`config.mk`:
```
export PLATFORM = asap7
export DESIGN_NAME = inst_fetch_queue
export DESIGN_NICKNAME = d
export VERILOG_FILES = /design/src/rtl/inst_fetch_queue.sv
export SDC_FILE = /design/constraint.sdc
export NUM_CORES = 1
export LEC_CHECK = 0
export ABC_CLOCK_PERIOD_IN_PS = 313
export CAP_MARGIN = 20
export CORE_MARGIN = 0.5
export CORE_UTILIZATION = 46
export CORNER = TC
export CTS_CLUSTER_SIZE = 16
export DETAILED_ROUTE_END_ITERATION = 10
export DONT_BUFFER_PORTS = 1
export PLACE_DENSITY = 0.66
export SYNTH_ARGS = -nofsm -noshare
export SYNTH_HDL_FRONTEND = slang
export SYNTH_SLANG_ARGS = --single-unit
```
`constraint.sdc`:
```
# times in ps, capacitances in fF
create_clock -name clk -period 313 [get_ports clk]
set_input_delay 78.25 -clock clk [delete_from_list [all_inputs] [get_ports clk]]
set_output_delay 78.25 -clock clk [all_outputs]
set_load 2 [all_outputs]
```
`src/rtl/inst_fetch_queue.sv`:
```
// -----------------------------------------------------------------------------
// inst_fetch_queue
//   Instruction-fetch front end that sits directly upstream of the instruction
//   port of the unified memory. It owns the fetch PC, drives the memory's
//   instruction address, and captures the word the memory returns in the same
//   cycle into a small prefetch FIFO. Decode sees {PC, instruction} pairs
//   through a valid/ready handshake. A redirect flushes the queue and restarts
//   fetch at a new PC.
//
// Parameters
//   DEPTH     FIFO entries (power of two, >= 2)
//   RESET_PC  fetch PC after reset (bits [1:0] forced to 0)
//
// Ports
//   clk          in   1   clock, rising edge
//   rst          in   1   asynchronous active-high reset
//   FetchEn      in   1   fetching allowed this cycle
//   Redirect     in   1   flush queue, restart fetch at RedirectPC
//   RedirectPC   in   32  new fetch PC (bits [1:0] ignored)
//   MemInstAddr  out  32  word-aligned fetch address (the FetchPC register)
//   MemReadInst  in   32  word returned by memory for MemInstAddr, same cycle
//   InstValid    out  1   head entry present
//   InstReady    in   1   decode accepts the head entry this cycle
//   Inst         out  32  head instruction word (0 when empty)
//   InstPC       out  32  head instruction byte address (0 when empty)
//
// Handshake: the head entry transfers to decode on a rising edge where
// InstValid and InstReady are both 1 and Redirect is 0. InstValid never depends
// on InstReady. A cycle with Redirect = 1 transfers nothing, even if
// InstValid and InstReady are both high; decode must treat it as not accepted.
// -----------------------------------------------------------------------------
module inst_fetch_queue #(
    parameter int          DEPTH    = 4,
    parameter logic [31:0] RESET_PC = 32'h0000_0000
) (
    input  logic        clk,
    input  logic        rst,
    input  logic        FetchEn,
    input  logic        Redirect,
    input  logic [31:0] RedirectPC,
    output logic [31:0] MemInstAddr,
    input  logic [31:0] MemReadInst,
    output logic        InstValid,
    input  logic        InstReady,
    output logic [31:0] Inst,
    output logic [31:0] InstPC
);

    localparam int PW = $clog2(DEPTH);
    localparam int CW = $clog2(DEPTH + 1);
    localparam logic [CW-1:0] FULL_COUNT = CW'(DEPTH);

    logic [31:0]   fetch_pc;
    logic [PW-1:0] rptr;
    logic [PW-1:0] wptr;
    logic [CW-1:0] count;

    logic [31:0]   pc_store   [DEPTH];
    logic [31:0]   inst_store [DEPTH];

    logic          full;
    logic          pop;
    logic          push;

    assign full = (count == FULL_COUNT);

    // A full queue can still accept a new word when the head leaves in the
    // same cycle, which is what keeps streaming at one instruction per cycle.
    assign pop  = InstValid & InstReady & ~Redirect;
    assign push = FetchEn & ~Redirect & (~full | pop);

    always_ff @(posedge clk or posedge rst) begin
        if (rst) begin
            fetch_pc <= RESET_PC & 32'hFFFF_FFFC;
            rptr     <= '0;
            wptr     <= '0;
            count    <= '0;
        end else if (Redirect) begin
            fetch_pc <= {RedirectPC[31:2], 2'b00};
            rptr     <= '0;
            wptr     <= '0;
            count    <= '0;
        end else begin
            if (push) begin
                wptr     <= wptr + 1'b1;
                fetch_pc <= fetch_pc + 32'd4;
            end
            if (pop) begin
                rptr <= rptr + 1'b1;
            end
            case ({push, pop})
                2'b10:   count <= count + 1'b1;
                2'b01:   count <= count - 1'b1;
                default: count <= count;
            endcase
        end
    end

    // Storage needs no reset: it is only read while count != 0, and every
    // entry is written before count can cover it.
    always_ff @(posedge clk) begin
        if (push) begin
            pc_store[wptr]   <= fetch_pc;
            inst_store[wptr] <= MemReadInst;
        end
    end

    assign MemInstAddr = fetch_pc;
    assign InstValid   = (count != '0);
    assign Inst        = InstValid ? inst_store[rptr] : 32'd0;
    assign InstPC      = InstValid ? pc_store[rptr]   : 32'd0;

endmodule

```
==> results of run 1 <==
[metal layers]
metal / track usage, % / routed length (um)
M4: 4.26 / 502
M7: 0 / 0
M2: 25.4 / 1700
M3: 22.3 / 2120
M5: 2.20 / 109
M6: 0 / 0
[area by class of cell]
| type | instances | share of cell area, % |
|---|---|---|
| Inverter | 167 | 3.26 |
| Timing Repair Buffer | 203 | 9.68 |
| Tie cell | 41 | 0.788 |
| Tap cell | 154 | 1.97 |
| Clock buffer | 60 | 3.77 |
| Clock inverter | 1 | 0.0320 |
| Multi-Input combinational cell | 989 | 42.6 |
| Sequential cell | 285 | 37.9 |
[what timing repair did]
item                       in CTS  in global routing
hold buffers                   73                 27
pin swaps                       8                 16
setup endpoints to repair      66                 75
setup buffers                   8                  0
gates cloned                   20                  1
hold endpoints to repair      172                 49
gates resized for setup        75                 14
[logic make-up after synthesis]
logic type	count (synthesis)
AO/OA/AOI/OAI	489
AND/OR/NAND/NOR	476
buffers and inverters	297
flip-flops	285
XOR/XNOR	24
other	2
[path summary, 6_finish.rpt]
path,start,to,slack (ps),depth (start not counted)
min in group asynchronous,rst,MemInstAddr[18],20,3
max in group asynchronous,rst,wptr[0],257,3
min,MemReadInst[29],inst_store[2][29],9,2
max,rptr[0],InstPC[19],-77,6
min reg2reg,inst_store[1][15],inst_store[1][15],65,2
max reg2reg,MemInstAddr[5],MemInstAddr[29],3,6
[cells in the mapped netlist, drive strengths merged, types with 2 or more instances]
cell type	number
OR5	13
AOI21	2
AO31	2
OR2	10
OAI21	6
AND2	90
OR4	15
DFFHQN	248
DFFASRHQN	37
INV	167
AND4	2
AO21	156
BUF	130
XNOR2	24
NAND2	249
OA211	129
NOR2	65
NOR3	2
OA21	191
OR3	20
AND3	10
[flip-flops by register name (all words and copies together), names as in the netlist]
| signal | flops |
|---|---|
| wptr | 2 |
| pc_store | 120 |
| inst_store | 128 |
| MemInstAddr | 30 |
| count | 3 |
| rptr | 2 |
[where the power goes]
group	internal, uW	leakage (uW)	switching [uW]
Combinational	558	0.135	426
Sequential	1570	0.0628	182
Clock	503	0.0112	386
Total	2630	0.209	994
[stage by stage]
step                      total power (uW)  instance area (um^2)  hold slack [ps]  instances
after floorplan                       2590                   202             63.3       1612
after global placement                2670                   205             64.6       1710
after detailed placement              2680                   205             64.5       1710
after CTS                             3630                   225           0.0694       1872
after global routing                  3740                   228             1.09       1900
final                                 3630                   228             8.67       1900
[critical path: cells and delay by family (launching register included)]
kind	cells	cell delay, ps
buf+inv	3	72
compound gates	2	65
simple gates	1	9
flops	1	59
==> flow_results.xml, run 1 <==
<?xml version="1.0" encoding="UTF-8"?>
<metrics>
  <group name="timing">
    <metric name="timing.slew.headroom" unit="%">61.1</metric>
    <metric name="final_max_slew_viol_count" unit="">0</metric>
    <metric name="final-hold-violation-count" unit="">0</metric>
    <metric name="worst_pin_slew" unit="ps">125</metric>
    <metric name="fmaxAchievable" unit="MHz">2570</metric>
    <metric name="timing.clock.skew" unit="ps">8.19</metric>
    <metric name="grt_setup_unrepaired" unit="">yes</metric>
    <metric name="layout_worst_path_cycle_share" unit="%">125</metric>
    <metric name="fin_setup_tns" unit="ps">-4506</metric>
    <metric name="period_minus_slack" unit="ps">390</metric>
    <metric name="timing.final.ws_setup" unit="ps">-76.8</metric>
    <metric name="finalSetupViolations" unit="">63</metric>
  </group>
  <group name="clock_tree">
    <metric name="cts_tree" unit="">built</metric>
    <metric name="sink_count" unit="">285</metric>
    <metric name="cts_made_buffers" unit="">36</metric>
    <metric name="cts_max_level" unit="">2</metric>
    <metric name="clk_latency" unit="ps">99</metric>
    <metric name="clk_pin_slew_worst_paths" unit="ps">16</metric>
    <metric name="worst_case_clock_buffer_depth" unit="">3</metric>
    <metric name="clock_tree_root_buffer_cell" unit="">BUFx4</metric>
  </group>
  <group name="critical_path">
    <metric name="timing.critical_path.from_type" unit="">flip-flop</metric>
    <metric name="critPathRequiredTime" unit="ps">235</metric>
    <metric name="timing.critical_path.cells" unit="">BUFx6f, BUFx12f, BUFx12f, NAND2x1, OA211x2, OA21x2</metric>
    <metric name="critical_path_class" unit="">flip-flop to output pin</metric>
    <metric name="critical_path.max_fanout" unit="">7</metric>
    <metric name="critPathSlowestCell" unit="">DFFASRHQNx1</metric>
    <metric name="critical_path.endpoint_type" unit="">output pin</metric>
    <metric name="critPathMostFrequentCell" unit="">BUFx12f</metric>
    <metric name="worst_path_arrival" unit="ps">312</metric>
    <metric name="critPathMaxStageDelay" unit="ps">59</metric>
  </group>
  <group name="die">
    <metric name="chipWidth" unit="um">21.8</metric>
    <metric name="die_area" unit="um^2">477</metric>
    <metric name="design.core.area" unit="um^2">432</metric>
    <metric name="core.rowCount" unit="">77</metric>
    <metric name="die_height" unit="um">21.8</metric>
    <metric name="num_io_pins" unit="">166</metric>
    <metric name="floorplan.initialDensity" unit="%">46.2</metric>
  </group>
  <group name="routing">
    <metric name="routed_wire_length_per_instance" unit="um">2.33</metric>
    <metric name="via_per_inst" unit="">7.28</metric>
    <metric name="dr_total_vias" unit="">13800</metric>
    <metric name="total_routed_wirelength" unit="um">4430</metric>
    <metric name="drt_pre_antenna_iters" unit="">4</metric>
    <metric name="drt.antenna.violating_nets" unit="">0</metric>
    <metric name="drt-initial-drc-count" unit="">266</metric>
    <metric name="route.detailed.drc" unit="">0</metric>
  </group>
  <group name="finish">
    <metric name="register_area" unit="um^2">86.3</metric>
    <metric name="final_net_count" unit="">1792</metric>
    <metric name="layout_commonest_cell" unit="">DFFHQNx1</metric>
    <metric name="area_growth" unit="%">13.9</metric>
    <metric name="num_antenna_cells" unit="">0</metric>
    <metric name="most_frequent_cells_in_the_layout" unit="">DFFHQNx1 (248), NAND2x1 (245), OA21x2 (191), INVx1 (159), AO21x1 (156)</metric>
    <metric name="multi_input_comb_area" unit="um^2">96.9</metric>
    <metric name="fillerInstances" unit="">2187</metric>
    <metric name="drive_above_1_share" unit="%">41.0</metric>
    <metric name="share_of_the_core_filled_with_cells_in_the_final_layout" unit="%">52.7</metric>
  </group>
  <group name="worst_hold_path">
    <metric name="hold_class" unit="">input port to flip-flop</metric>
  </group>
  <group name="logic_synthesis">
    <metric name="yosys.area_share.simple" unit="%">21.2</metric>
    <metric name="yosysTopAreaCell" unit="">DFFHQNx1</metric>
    <metric name="synth.top_cell.area_share" unit="%">36.2</metric>
    <metric name="post_synth_main_area_contributors" unit="">DFFHQNx1 (36%), NAND2x1 (11%), OA21x2 (9.8%)</metric>
    <metric name="ys_async_sr_fraction" unit="%">13.0</metric>
    <metric name="synth_compound_gate_area_share" unit="%">25.1</metric>
    <metric name="ys_ff_latch" unit="">285</metric>
    <metric name="synth_comb_area_leader" unit="">compound AO/OA/AOI/OAI gates</metric>
    <metric name="yosys.cell_types.count" unit="">29</metric>
    <metric name="yosys.area_share.adder" unit="%">0</metric>
    <metric name="ys_warn_count" unit="">1</metric>
    <metric name="synth_top_flop_cell" unit="">DFFHQNx1</metric>
    <metric name="syn-cell-area" unit="um^2">200</metric>
    <metric name="ys_seq_area_share" unit="%">43.2</metric>
    <metric name="synth_xor_area_share" unit="%">2.00</metric>
    <metric name="syn_inst" unit="">1573</metric>
    <metric name="synth.avg_cell_area" unit="um^2">0.127</metric>
  </group>
  <group name="global_route">
    <metric name="maximum_number_of_pins_on_one_net_before_global_route_repair" unit="">53</metric>
    <metric name="grt_pass1_vias" unit="">12900</metric>
    <metric name="grt_use_total" unit="%">11.1</metric>
    <metric name="grt.overflow.total" unit="">0</metric>
    <metric name="grt_first_pass_wirelength" unit="um">6750</metric>
  </group>
  <group name="power">
    <metric name="power_density" unit="mW/mm^2">15900</metric>
    <metric name="p_leak" unit="uW">0.209</metric>
    <metric name="worst_ir_drop_vdd" unit="uV">6170</metric>
  </group>
  <group name="run_status">
    <metric name="outcome" unit="">finished with violations</metric>
    <metric name="violations" unit="">setup timing</metric>
  </group>
  <group name="placed_design">
    <metric name="port_buffer_count" unit="">0</metric>
    <metric name="place_congestion" unit="">0.545</metric>
    <metric name="dpl_worst_slack" unit="ps">12.9</metric>
    <metric name="hpwl" unit="um">2620</metric>
  </group>
  <group name="job">
    <metric name="max_cap_viol_count" unit="">0</metric>
  </group>
</metrics>
Note: power is estimated with default switching activity, not from simulation.
==> inputs of run 2 (changes only) <==
- CORE_UTILIZATION: 46 -> 57
- PLACE_DENSITY: 0.66 -> 0.78
==> flow_results.xml, run 2 (synthesis results as in run 1) <==
<?xml version="1.0" encoding="UTF-8"?>
<metrics>
  <group name="run_status">
    <metric name="outcome" unit="">finished with violations</metric>
    <metric name="violations" unit="">setup timing</metric>
  </group>
  <group name="finish">
    <metric name="layout_commonest_cell" unit="">DFFHQNx1</metric>
    <metric name="most_frequent_cells_in_the_layout" unit="">DFFHQNx1 (248), NAND2x1 (244), OA21x2 (191), INVx1 (165), AO21x1 (156)</metric>
    <metric name="area_growth" unit="%">12.5</metric>
    <metric name="fillerInstances" unit="">1714</metric>
    <metric name="num_antenna_cells" unit="">0</metric>
    <metric name="largest-register" unit="">inst_store</metric>
    <metric name="number_of_flip_flops_under_the_largest_register_name" unit="">128</metric>
    <metric name="final_net_count" unit="">1779</metric>
    <metric name="drive_above_1_share" unit="%">40.2</metric>
    <metric name="final_area" unit="um^2">225</metric>
    <metric name="share_of_the_core_filled_with_cells_in_the_final_layout" unit="%">64.8</metric>
  </group>
  <group name="die">
    <metric name="num_io_pins" unit="">166</metric>
    <metric name="core.rowCount" unit="">69</metric>
    <metric name="die_height" unit="um">19.7</metric>
    <metric name="floorplan.initialDensity" unit="%">57.6</metric>
    <metric name="design.core.area" unit="um^2">347</metric>
    <metric name="chipWidth" unit="um">19.7</metric>
    <metric name="die_area" unit="um^2">389</metric>
  </group>
  <group name="power">
    <metric name="internal_power" unit="uW">2610</metric>
    <metric name="power_frac_comb" unit="%">27.0</metric>
    <metric name="p_sw_share" unit="%">27.5</metric>
    <metric name="worst_ir_drop_vdd" unit="uV">4480</metric>
    <metric name="power_density" unit="mW/mm^2">16000</metric>
    <metric name="clockPowerShare" unit="%">24.2</metric>
    <metric name="p_leak" unit="uW">0.204</metric>
    <metric name="netSwitchingPower" unit="uW">990</metric>
    <metric name="seqPwrFrac" unit="%">48.9</metric>
  </group>
  <group name="timing">
    <metric name="final-hold-violation-count" unit="">0</metric>
    <metric name="grt_setup_unrepaired" unit="">yes</metric>
    <metric name="worst_pin_slew" unit="ps">117</metric>
    <metric name="timing.clock.skew" unit="ps">7.25</metric>
    <metric name="layout_worst_path_cycle_share" unit="%">124</metric>
    <metric name="timing.final.ws_setup" unit="ps">-75.8</metric>
    <metric name="finalSetupViolations" unit="">63</metric>
    <metric name="fmaxAchievable" unit="MHz">2570</metric>
    <metric name="timing.slew.headroom" unit="%">63.6</metric>
    <metric name="period_minus_slack" unit="ps">389</metric>
    <metric name="holdWs" unit="ps">6.47</metric>
    <metric name="final_max_slew_viol_count" unit="">0</metric>
  </group>
  <group name="placed_design">
    <metric name="port_buffer_count" unit="">0</metric>
    <metric name="postPlaceCellArea" unit="um^2">203</metric>
    <metric name="place_congestion" unit="">0.543</metric>
    <metric name="hpwl" unit="um">2430</metric>
    <metric name="dpl_worst_slack" unit="ps">12.7</metric>
  </group>
  <group name="critical_path">
    <metric name="critPathRequiredTime" unit="ps">235</metric>
    <metric name="critical_path.reg2reg.startpoint" unit="">count[0]</metric>
    <metric name="timing.critical_path.from_type" unit="">flip-flop</metric>
    <metric name="timing.reg2reg.worst_path_depth" unit="">7</metric>
    <metric name="critical_path.endpoint_type" unit="">output pin</metric>
    <metric name="setup.reg_to_reg.worst_slack" unit="ps">3</metric>
    <metric name="timing.critical_path.cells" unit="">BUFx6f, BUFx12f, BUFx10, OA211x2, OA21x2</metric>
    <metric name="critical_path_class" unit="">flip-flop to output pin</metric>
    <metric name="critPathMaxStageDelay" unit="ps">68</metric>
    <metric name="worst_path_arrival" unit="ps">311</metric>
    <metric name="critical_path.max_fanout" unit="">25</metric>
    <metric name="crit-reg2reg-capture" unit="">inst_store[1][3]</metric>
    <metric name="critPathSlowestCell" unit="">DFFASRHQNx1</metric>
  </group>
  <group name="global_route">
    <metric name="grt.overflow.total" unit="">0</metric>
    <metric name="grt_first_pass_wirelength" unit="um">6200</metric>
    <metric name="grt_use_total" unit="%">12.3</metric>
    <metric name="grt_pass1_vias" unit="">12500</metric>
    <metric name="maximum_number_of_pins_on_one_net_before_global_route_repair" unit="">54</metric>
  </group>
  <group name="job">
    <metric name="max_cap_viol_count" unit="">0</metric>
  </group>
  <group name="routing">
    <metric name="routed_wire_length_per_instance" unit="um">2.25</metric>
    <metric name="drt_pre_antenna_iters" unit="">4</metric>
    <metric name="drt.antenna.violating_nets" unit="">0</metric>
    <metric name="detailroute.wirelength.m3" unit="um">2050</metric>
    <metric name="total_routed_wirelength" unit="um">4220</metric>
    <metric name="dr_total_vias" unit="">14200</metric>
    <metric name="route.detailed.drc" unit="">0</metric>
    <metric name="via_per_inst" unit="">7.58</metric>
    <metric name="m4_length" unit="um">536</metric>
    <metric name="drt-initial-drc-count" unit="">190</metric>
    <metric name="wirelength_m2" unit="um">1510</metric>
  </group>
  <group name="worst_hold_path">
    <metric name="worstHoldEndpoint" unit="">inst_store[1][20]</metric>
    <metric name="hold-path-cell-count" unit="">2</metric>
    <metric name="hold_class" unit="">input port to flip-flop</metric>
    <metric name="timing.hold.worst.start" unit="">MemReadInst[20]</metric>
  </group>
  <group name="clock_tree">
    <metric name="clk_pin_slew_worst_paths" unit="ps">15</metric>
    <metric name="clk_latency" unit="ps">95</metric>
    <metric name="cts_made_buffers" unit="">35</metric>
    <metric name="clock_tree_root_buffer_cell" unit="">BUFx4</metric>
    <metric name="cts_tree" unit="">built</metric>
    <metric name="worst_case_clock_buffer_depth" unit="">3</metric>
    <metric name="sink_count" unit="">285</metric>
    <metric name="cts_max_level" unit="">2</metric>
  </group>
</metrics>
[run 2: changes by cell type in the layout (fill, tap and decap cells not counted), sizes merged]
cell | before | now
BUF | 263 | 252
[run 2: power by group through the flow]
stage | Combinational (uW) | Clock, uW | Sequential [uW]
6_report | 969 | 869 | 1760
5_1_grt | 1010 | 908 | 1770
4_1_cts | 925 | 871 | 1760
3_5_place_dp | 891 | 0 | 1790
3_3_place_gp | 880 | 0 | 1780
2_1_floorplan | 820 | 0 | 1770
[run 2: metal layers]
layer  global-route usage, %  share of wire (%)
M2                      28.4                 36
M3                      25.1                 49
M4                      4.05                 13
M5                      2.58                2.8
M6                         0                  0
M7                         0                  0
[run 2: what timing repair did]
action                                 CTS  global route
hold buffers                            55            45
setup endpoints to repair               63            66
pin swaps                                1            11
endpoints found under the hold margin   89            77
setup buffers                            3             2
gates cloned                             3            16
resized for setup                       30            47
[run 2: critical path, delay by kind of cell, from the launching register on]
family / cells / cell delay (ps)
buffers and inverters: 3 / 79
DFF: 1 / 68
AOI/OAI and AO/OA: 2 / 63
[run 2: worst max path at each step]
stage	startpoint	to	slack, ps	cells past startpoint
after floorplan	InstReady	pc_store[1][8]	-7	8
after global placement	count[0]	inst_store[1][24]	14	6
after detailed placement	count[0]	inst_store[1][25]	13	6
after CTS	rptr[0]	InstPC[15]	-77	5
after global routing	rptr[0]	Inst[14]	-89	6
final	rptr[0]	InstPC[22]	-76	5
[run 2: layout make-up]
cell class	count	area [um^2]	share of cell area [%]
clock buffer	61	8.43	3.75
clock inverter	1	0.0729	0.0324
inverter	167	7.33	3.26
multi-input combinational	989	96.9	43.1
sequential	285	86.3	38.4
tap	138	4.02	1.79
tie	41	1.79	0.797
timing repair buffer	191	20.0	8.89
[run 2: through the flow]
| stage | TNS [ps] | instances | power [uW] |
|---|---|---|---|
| 6_report | -4439 | 1873 | 3600 |
| 5_1_grt | -5356 | 1873 | 3700 |
| 4_1_cts | -4565 | 1810 | 3550 |
| 3_5_place_dp | 0 | 1687 | 2680 |
| 3_3_place_gp | 0 | 1687 | 2660 |
| 2_1_floorplan | -375 | 1612 | 2590 |
==> inputs of run 3 (changes only) <==
- TNS_END_PERCENT: not set -> 5
==> flow_results.xml, run 3 (synthesis results as in run 1) <==
<?xml version="1.0" encoding="UTF-8"?>
<metrics>
  <group name="timing">
    <metric name="timing.slew.headroom" unit="%">57.5</metric>
    <metric name="timing.final.ws_setup" unit="ps">-76.4</metric>
    <metric name="grt_setup_unrepaired" unit="">yes</metric>
    <metric name="finalSetupViolations" unit="">64</metric>
    <metric name="timing.clock.skew" unit="ps">6.66</metric>
    <metric name="layout_worst_path_cycle_share" unit="%">124</metric>
    <metric name="fmaxAchievable" unit="MHz">2570</metric>
    <metric name="final-hold-violation-count" unit="">0</metric>
    <metric name="period_minus_slack" unit="ps">389</metric>
    <metric name="worst_pin_slew" unit="ps">136</metric>
    <metric name="final_max_slew_viol_count" unit="">0</metric>
  </group>
  <group name="routing">
    <metric name="total_routed_wirelength" unit="um">4230</metric>
    <metric name="drt_pre_antenna_iters" unit="">4</metric>
    <metric name="drt.antenna.violating_nets" unit="">0</metric>
    <metric name="routed_wire_length_per_instance" unit="um">2.26</metric>
    <metric name="dr_total_vias" unit="">14100</metric>
    <metric name="via_per_inst" unit="">7.53</metric>
    <metric name="route.detailed.drc" unit="">0</metric>
    <metric name="drt-initial-drc-count" unit="">340</metric>
  </group>
  <group name="clock_tree">
    <metric name="cts_tree" unit="">built</metric>
    <metric name="cts_made_buffers" unit="">36</metric>
    <metric name="clock_tree_root_buffer_cell" unit="">BUFx4</metric>
    <metric name="sink_count" unit="">285</metric>
    <metric name="worst_case_clock_buffer_depth" unit="">3</metric>
    <metric name="clk_pin_slew_worst_paths" unit="ps">16</metric>
    <metric name="clk_latency" unit="ps">94</metric>
    <metric name="cts_max_level" unit="">2</metric>
  </group>
  <group name="placed_design">
    <metric name="hpwl" unit="um">2390</metric>
    <metric name="port_buffer_count" unit="">0</metric>
    <metric name="postPlaceCellArea" unit="um^2">204</metric>
    <metric name="place_congestion" unit="">0.535</metric>
    <metric name="dpl_worst_slack" unit="ps">8.29</metric>
  </group>
  <group name="job">
    <metric name="max_cap_viol_count" unit="">0</metric>
  </group>
  <group name="die">
    <metric name="chipWidth" unit="um">19.7</metric>
    <metric name="design.core.area" unit="um^2">347</metric>
    <metric name="floorplan.initialDensity" unit="%">57.6</metric>
    <metric name="die_area" unit="um^2">389</metric>
    <metric name="num_io_pins" unit="">166</metric>
    <metric name="die_height" unit="um">19.7</metric>
    <metric name="core.rowCount" unit="">69</metric>
  </group>
  <group name="critical_path">
    <metric name="critPathRequiredTime" unit="ps">235</metric>
    <metric name="worst_path_arrival" unit="ps">311</metric>
    <metric name="critical_path.max_fanout" unit="">13</metric>
    <metric name="critical_path.endpoint_type" unit="">output pin</metric>
    <metric name="timing.critical_path.from_type" unit="">flip-flop</metric>
    <metric name="critical_path_class" unit="">flip-flop to output pin</metric>
  </group>
  <group name="finish">
    <metric name="drive_above_1_share" unit="%">41.2</metric>
    <metric name="layout_commonest_cell" unit="">DFFHQNx1</metric>
    <metric name="most_frequent_cells_in_the_layout" unit="">DFFHQNx1 (248), NAND2x1 (225), OA21x2 (191), INVx1 (164), AO21x1 (156)</metric>
    <metric name="num_antenna_cells" unit="">0</metric>
    <metric name="number_of_flip_flops_under_the_largest_register_name" unit="">128</metric>
    <metric name="largest-register" unit="">inst_store</metric>
    <metric name="fillerInstances" unit="">1686</metric>
    <metric name="area_growth" unit="%">13.5</metric>
    <metric name="final_net_count" unit="">1775</metric>
    <metric name="final_area" unit="um^2">227</metric>
  </group>
  <group name="power">
    <metric name="power_density" unit="mW/mm^2">16100</metric>
    <metric name="p_leak" unit="uW">0.208</metric>
    <metric name="worst_ir_drop_vdd" unit="uV">4570</metric>
  </group>
  <group name="global_route">
    <metric name="maximum_number_of_pins_on_one_net_before_global_route_repair" unit="">65</metric>
    <metric name="global_route.peak_usage_layer" unit="">M2</metric>
    <metric name="grt_first_pass_wirelength" unit="um">6390</metric>
    <metric name="grt_util_m3" unit="%">25.6</metric>
    <metric name="grt_use_m4" unit="%">3.91</metric>
    <metric name="grt_use_total" unit="%">12.8</metric>
    <metric name="grt_pass1_vias" unit="">12600</metric>
    <metric name="grt.overflow.total" unit="">0</metric>
    <metric name="m2_usage" unit="%">30.4</metric>
  </group>
  <group name="worst_hold_path">
    <metric name="hold_class" unit="">input port to asynchronous set/reset pin</metric>
  </group>
  <group name="run_status">
    <metric name="violations" unit="">setup timing</metric>
    <metric name="outcome" unit="">finished with violations</metric>
  </group>
</metrics>
## run 3: changes by cell type in the layout (fill, tap and decap cells not counted), moves of 3 or more
cell     delta
BUFx3       +3
NAND2x2    +19
BUFx4f      -6
NAND2x1    -19
BUFx6f      -4
BUFx10      +3
BUFx8       -3
## run 3: path summary, 6_finish.rpt
path / from / slack (ps) / cells past startpoint / end
worst max-delay path: rptr[0] / -76 / 6 / Inst[30]
max in group asynchronous: rst / 270 / 2 / MemInstAddr[14]
worst min register to register: inst_store[1][0] / 65 / 2 / inst_store[1][0]
worst max register to register: count[0] / -0.05 / 6 / inst_store[2][2]
worst min-delay path: rst / 4 / 2 / MemInstAddr[16]
min in group clk: MemReadInst[2] / 5 / 2 / inst_store[1][2]
## run 3: critical path, cell delays in order (launching register included)
cell and delay [ps]:
DFFASRHQNx1 59, BUFx6f 30, BUFx6f 24, BUFx16f 23
NAND2x1 10, OA211x2 35, OA21x2 29
## run 3: report_power, final
group | total [uW] | internal, uW | switching (uW) | leakage (uW)
Sequential | 1770 | 1570 | 193 | 0.0628
Clock | 893 | 506 | 387 | 0.0114
Combinational | 983 | 559 | 423 | 0.133
Total | 3640 | 2640 | 1000 | 0.208
## run 3: cell type report
cell class	count	area, um^2	area share, %
flip-flops and latches	285	86.3	38.1
multi-input cells	989	98.0	43.2
clock buffers	62	8.68	3.83
well taps	138	4.02	1.77
repair buffers	186	20.4	8.98
inverters	167	7.35	3.24
clock inverters	2	0.175	0.0772
tie cells	41	1.79	0.791
## run 3: metrics by stage
| stage | power [uW] | instances | hold slack, ps | TNS, ps | util [%] |
|---|---|---|---|---|---|
| 2_1_floorplan | 2590 | 1612 | 63.3 | -460 | - |
| 5_1_grt | 3740 | 1870 | -1.32 | -5293 | 65.3 |
| 3_3_place_gp | 2670 | 1687 | 64.5 | 0 | 58.8 |
| 4_1_cts | 3620 | 1812 | 0.0618 | -4367 | 63.9 |
| 3_5_place_dp | 2680 | 1687 | 64.6 | 0 | 58.8 |
| 6_report | 3640 | 1870 | 3.93 | -4480 | 65.3 |
## run 3: per-layer routing
layer / vias up / wire length (um)
M6: 0 / 0
M7: - / 0
M1: 5379 / -
M3: 975 / 2030
M2: 7577 / 1540
M5: 0 / 114
M4: 151 / 545
## run 3: repair_timing
item,CTS,global route
endpoints found under the setup margin,63,73
setup buffers,3,1
hold buffers,44,55
pin swaps,19,16
hold endpoints to repair,76,70
gates cloned,14,2
gates resized for setup,60,8
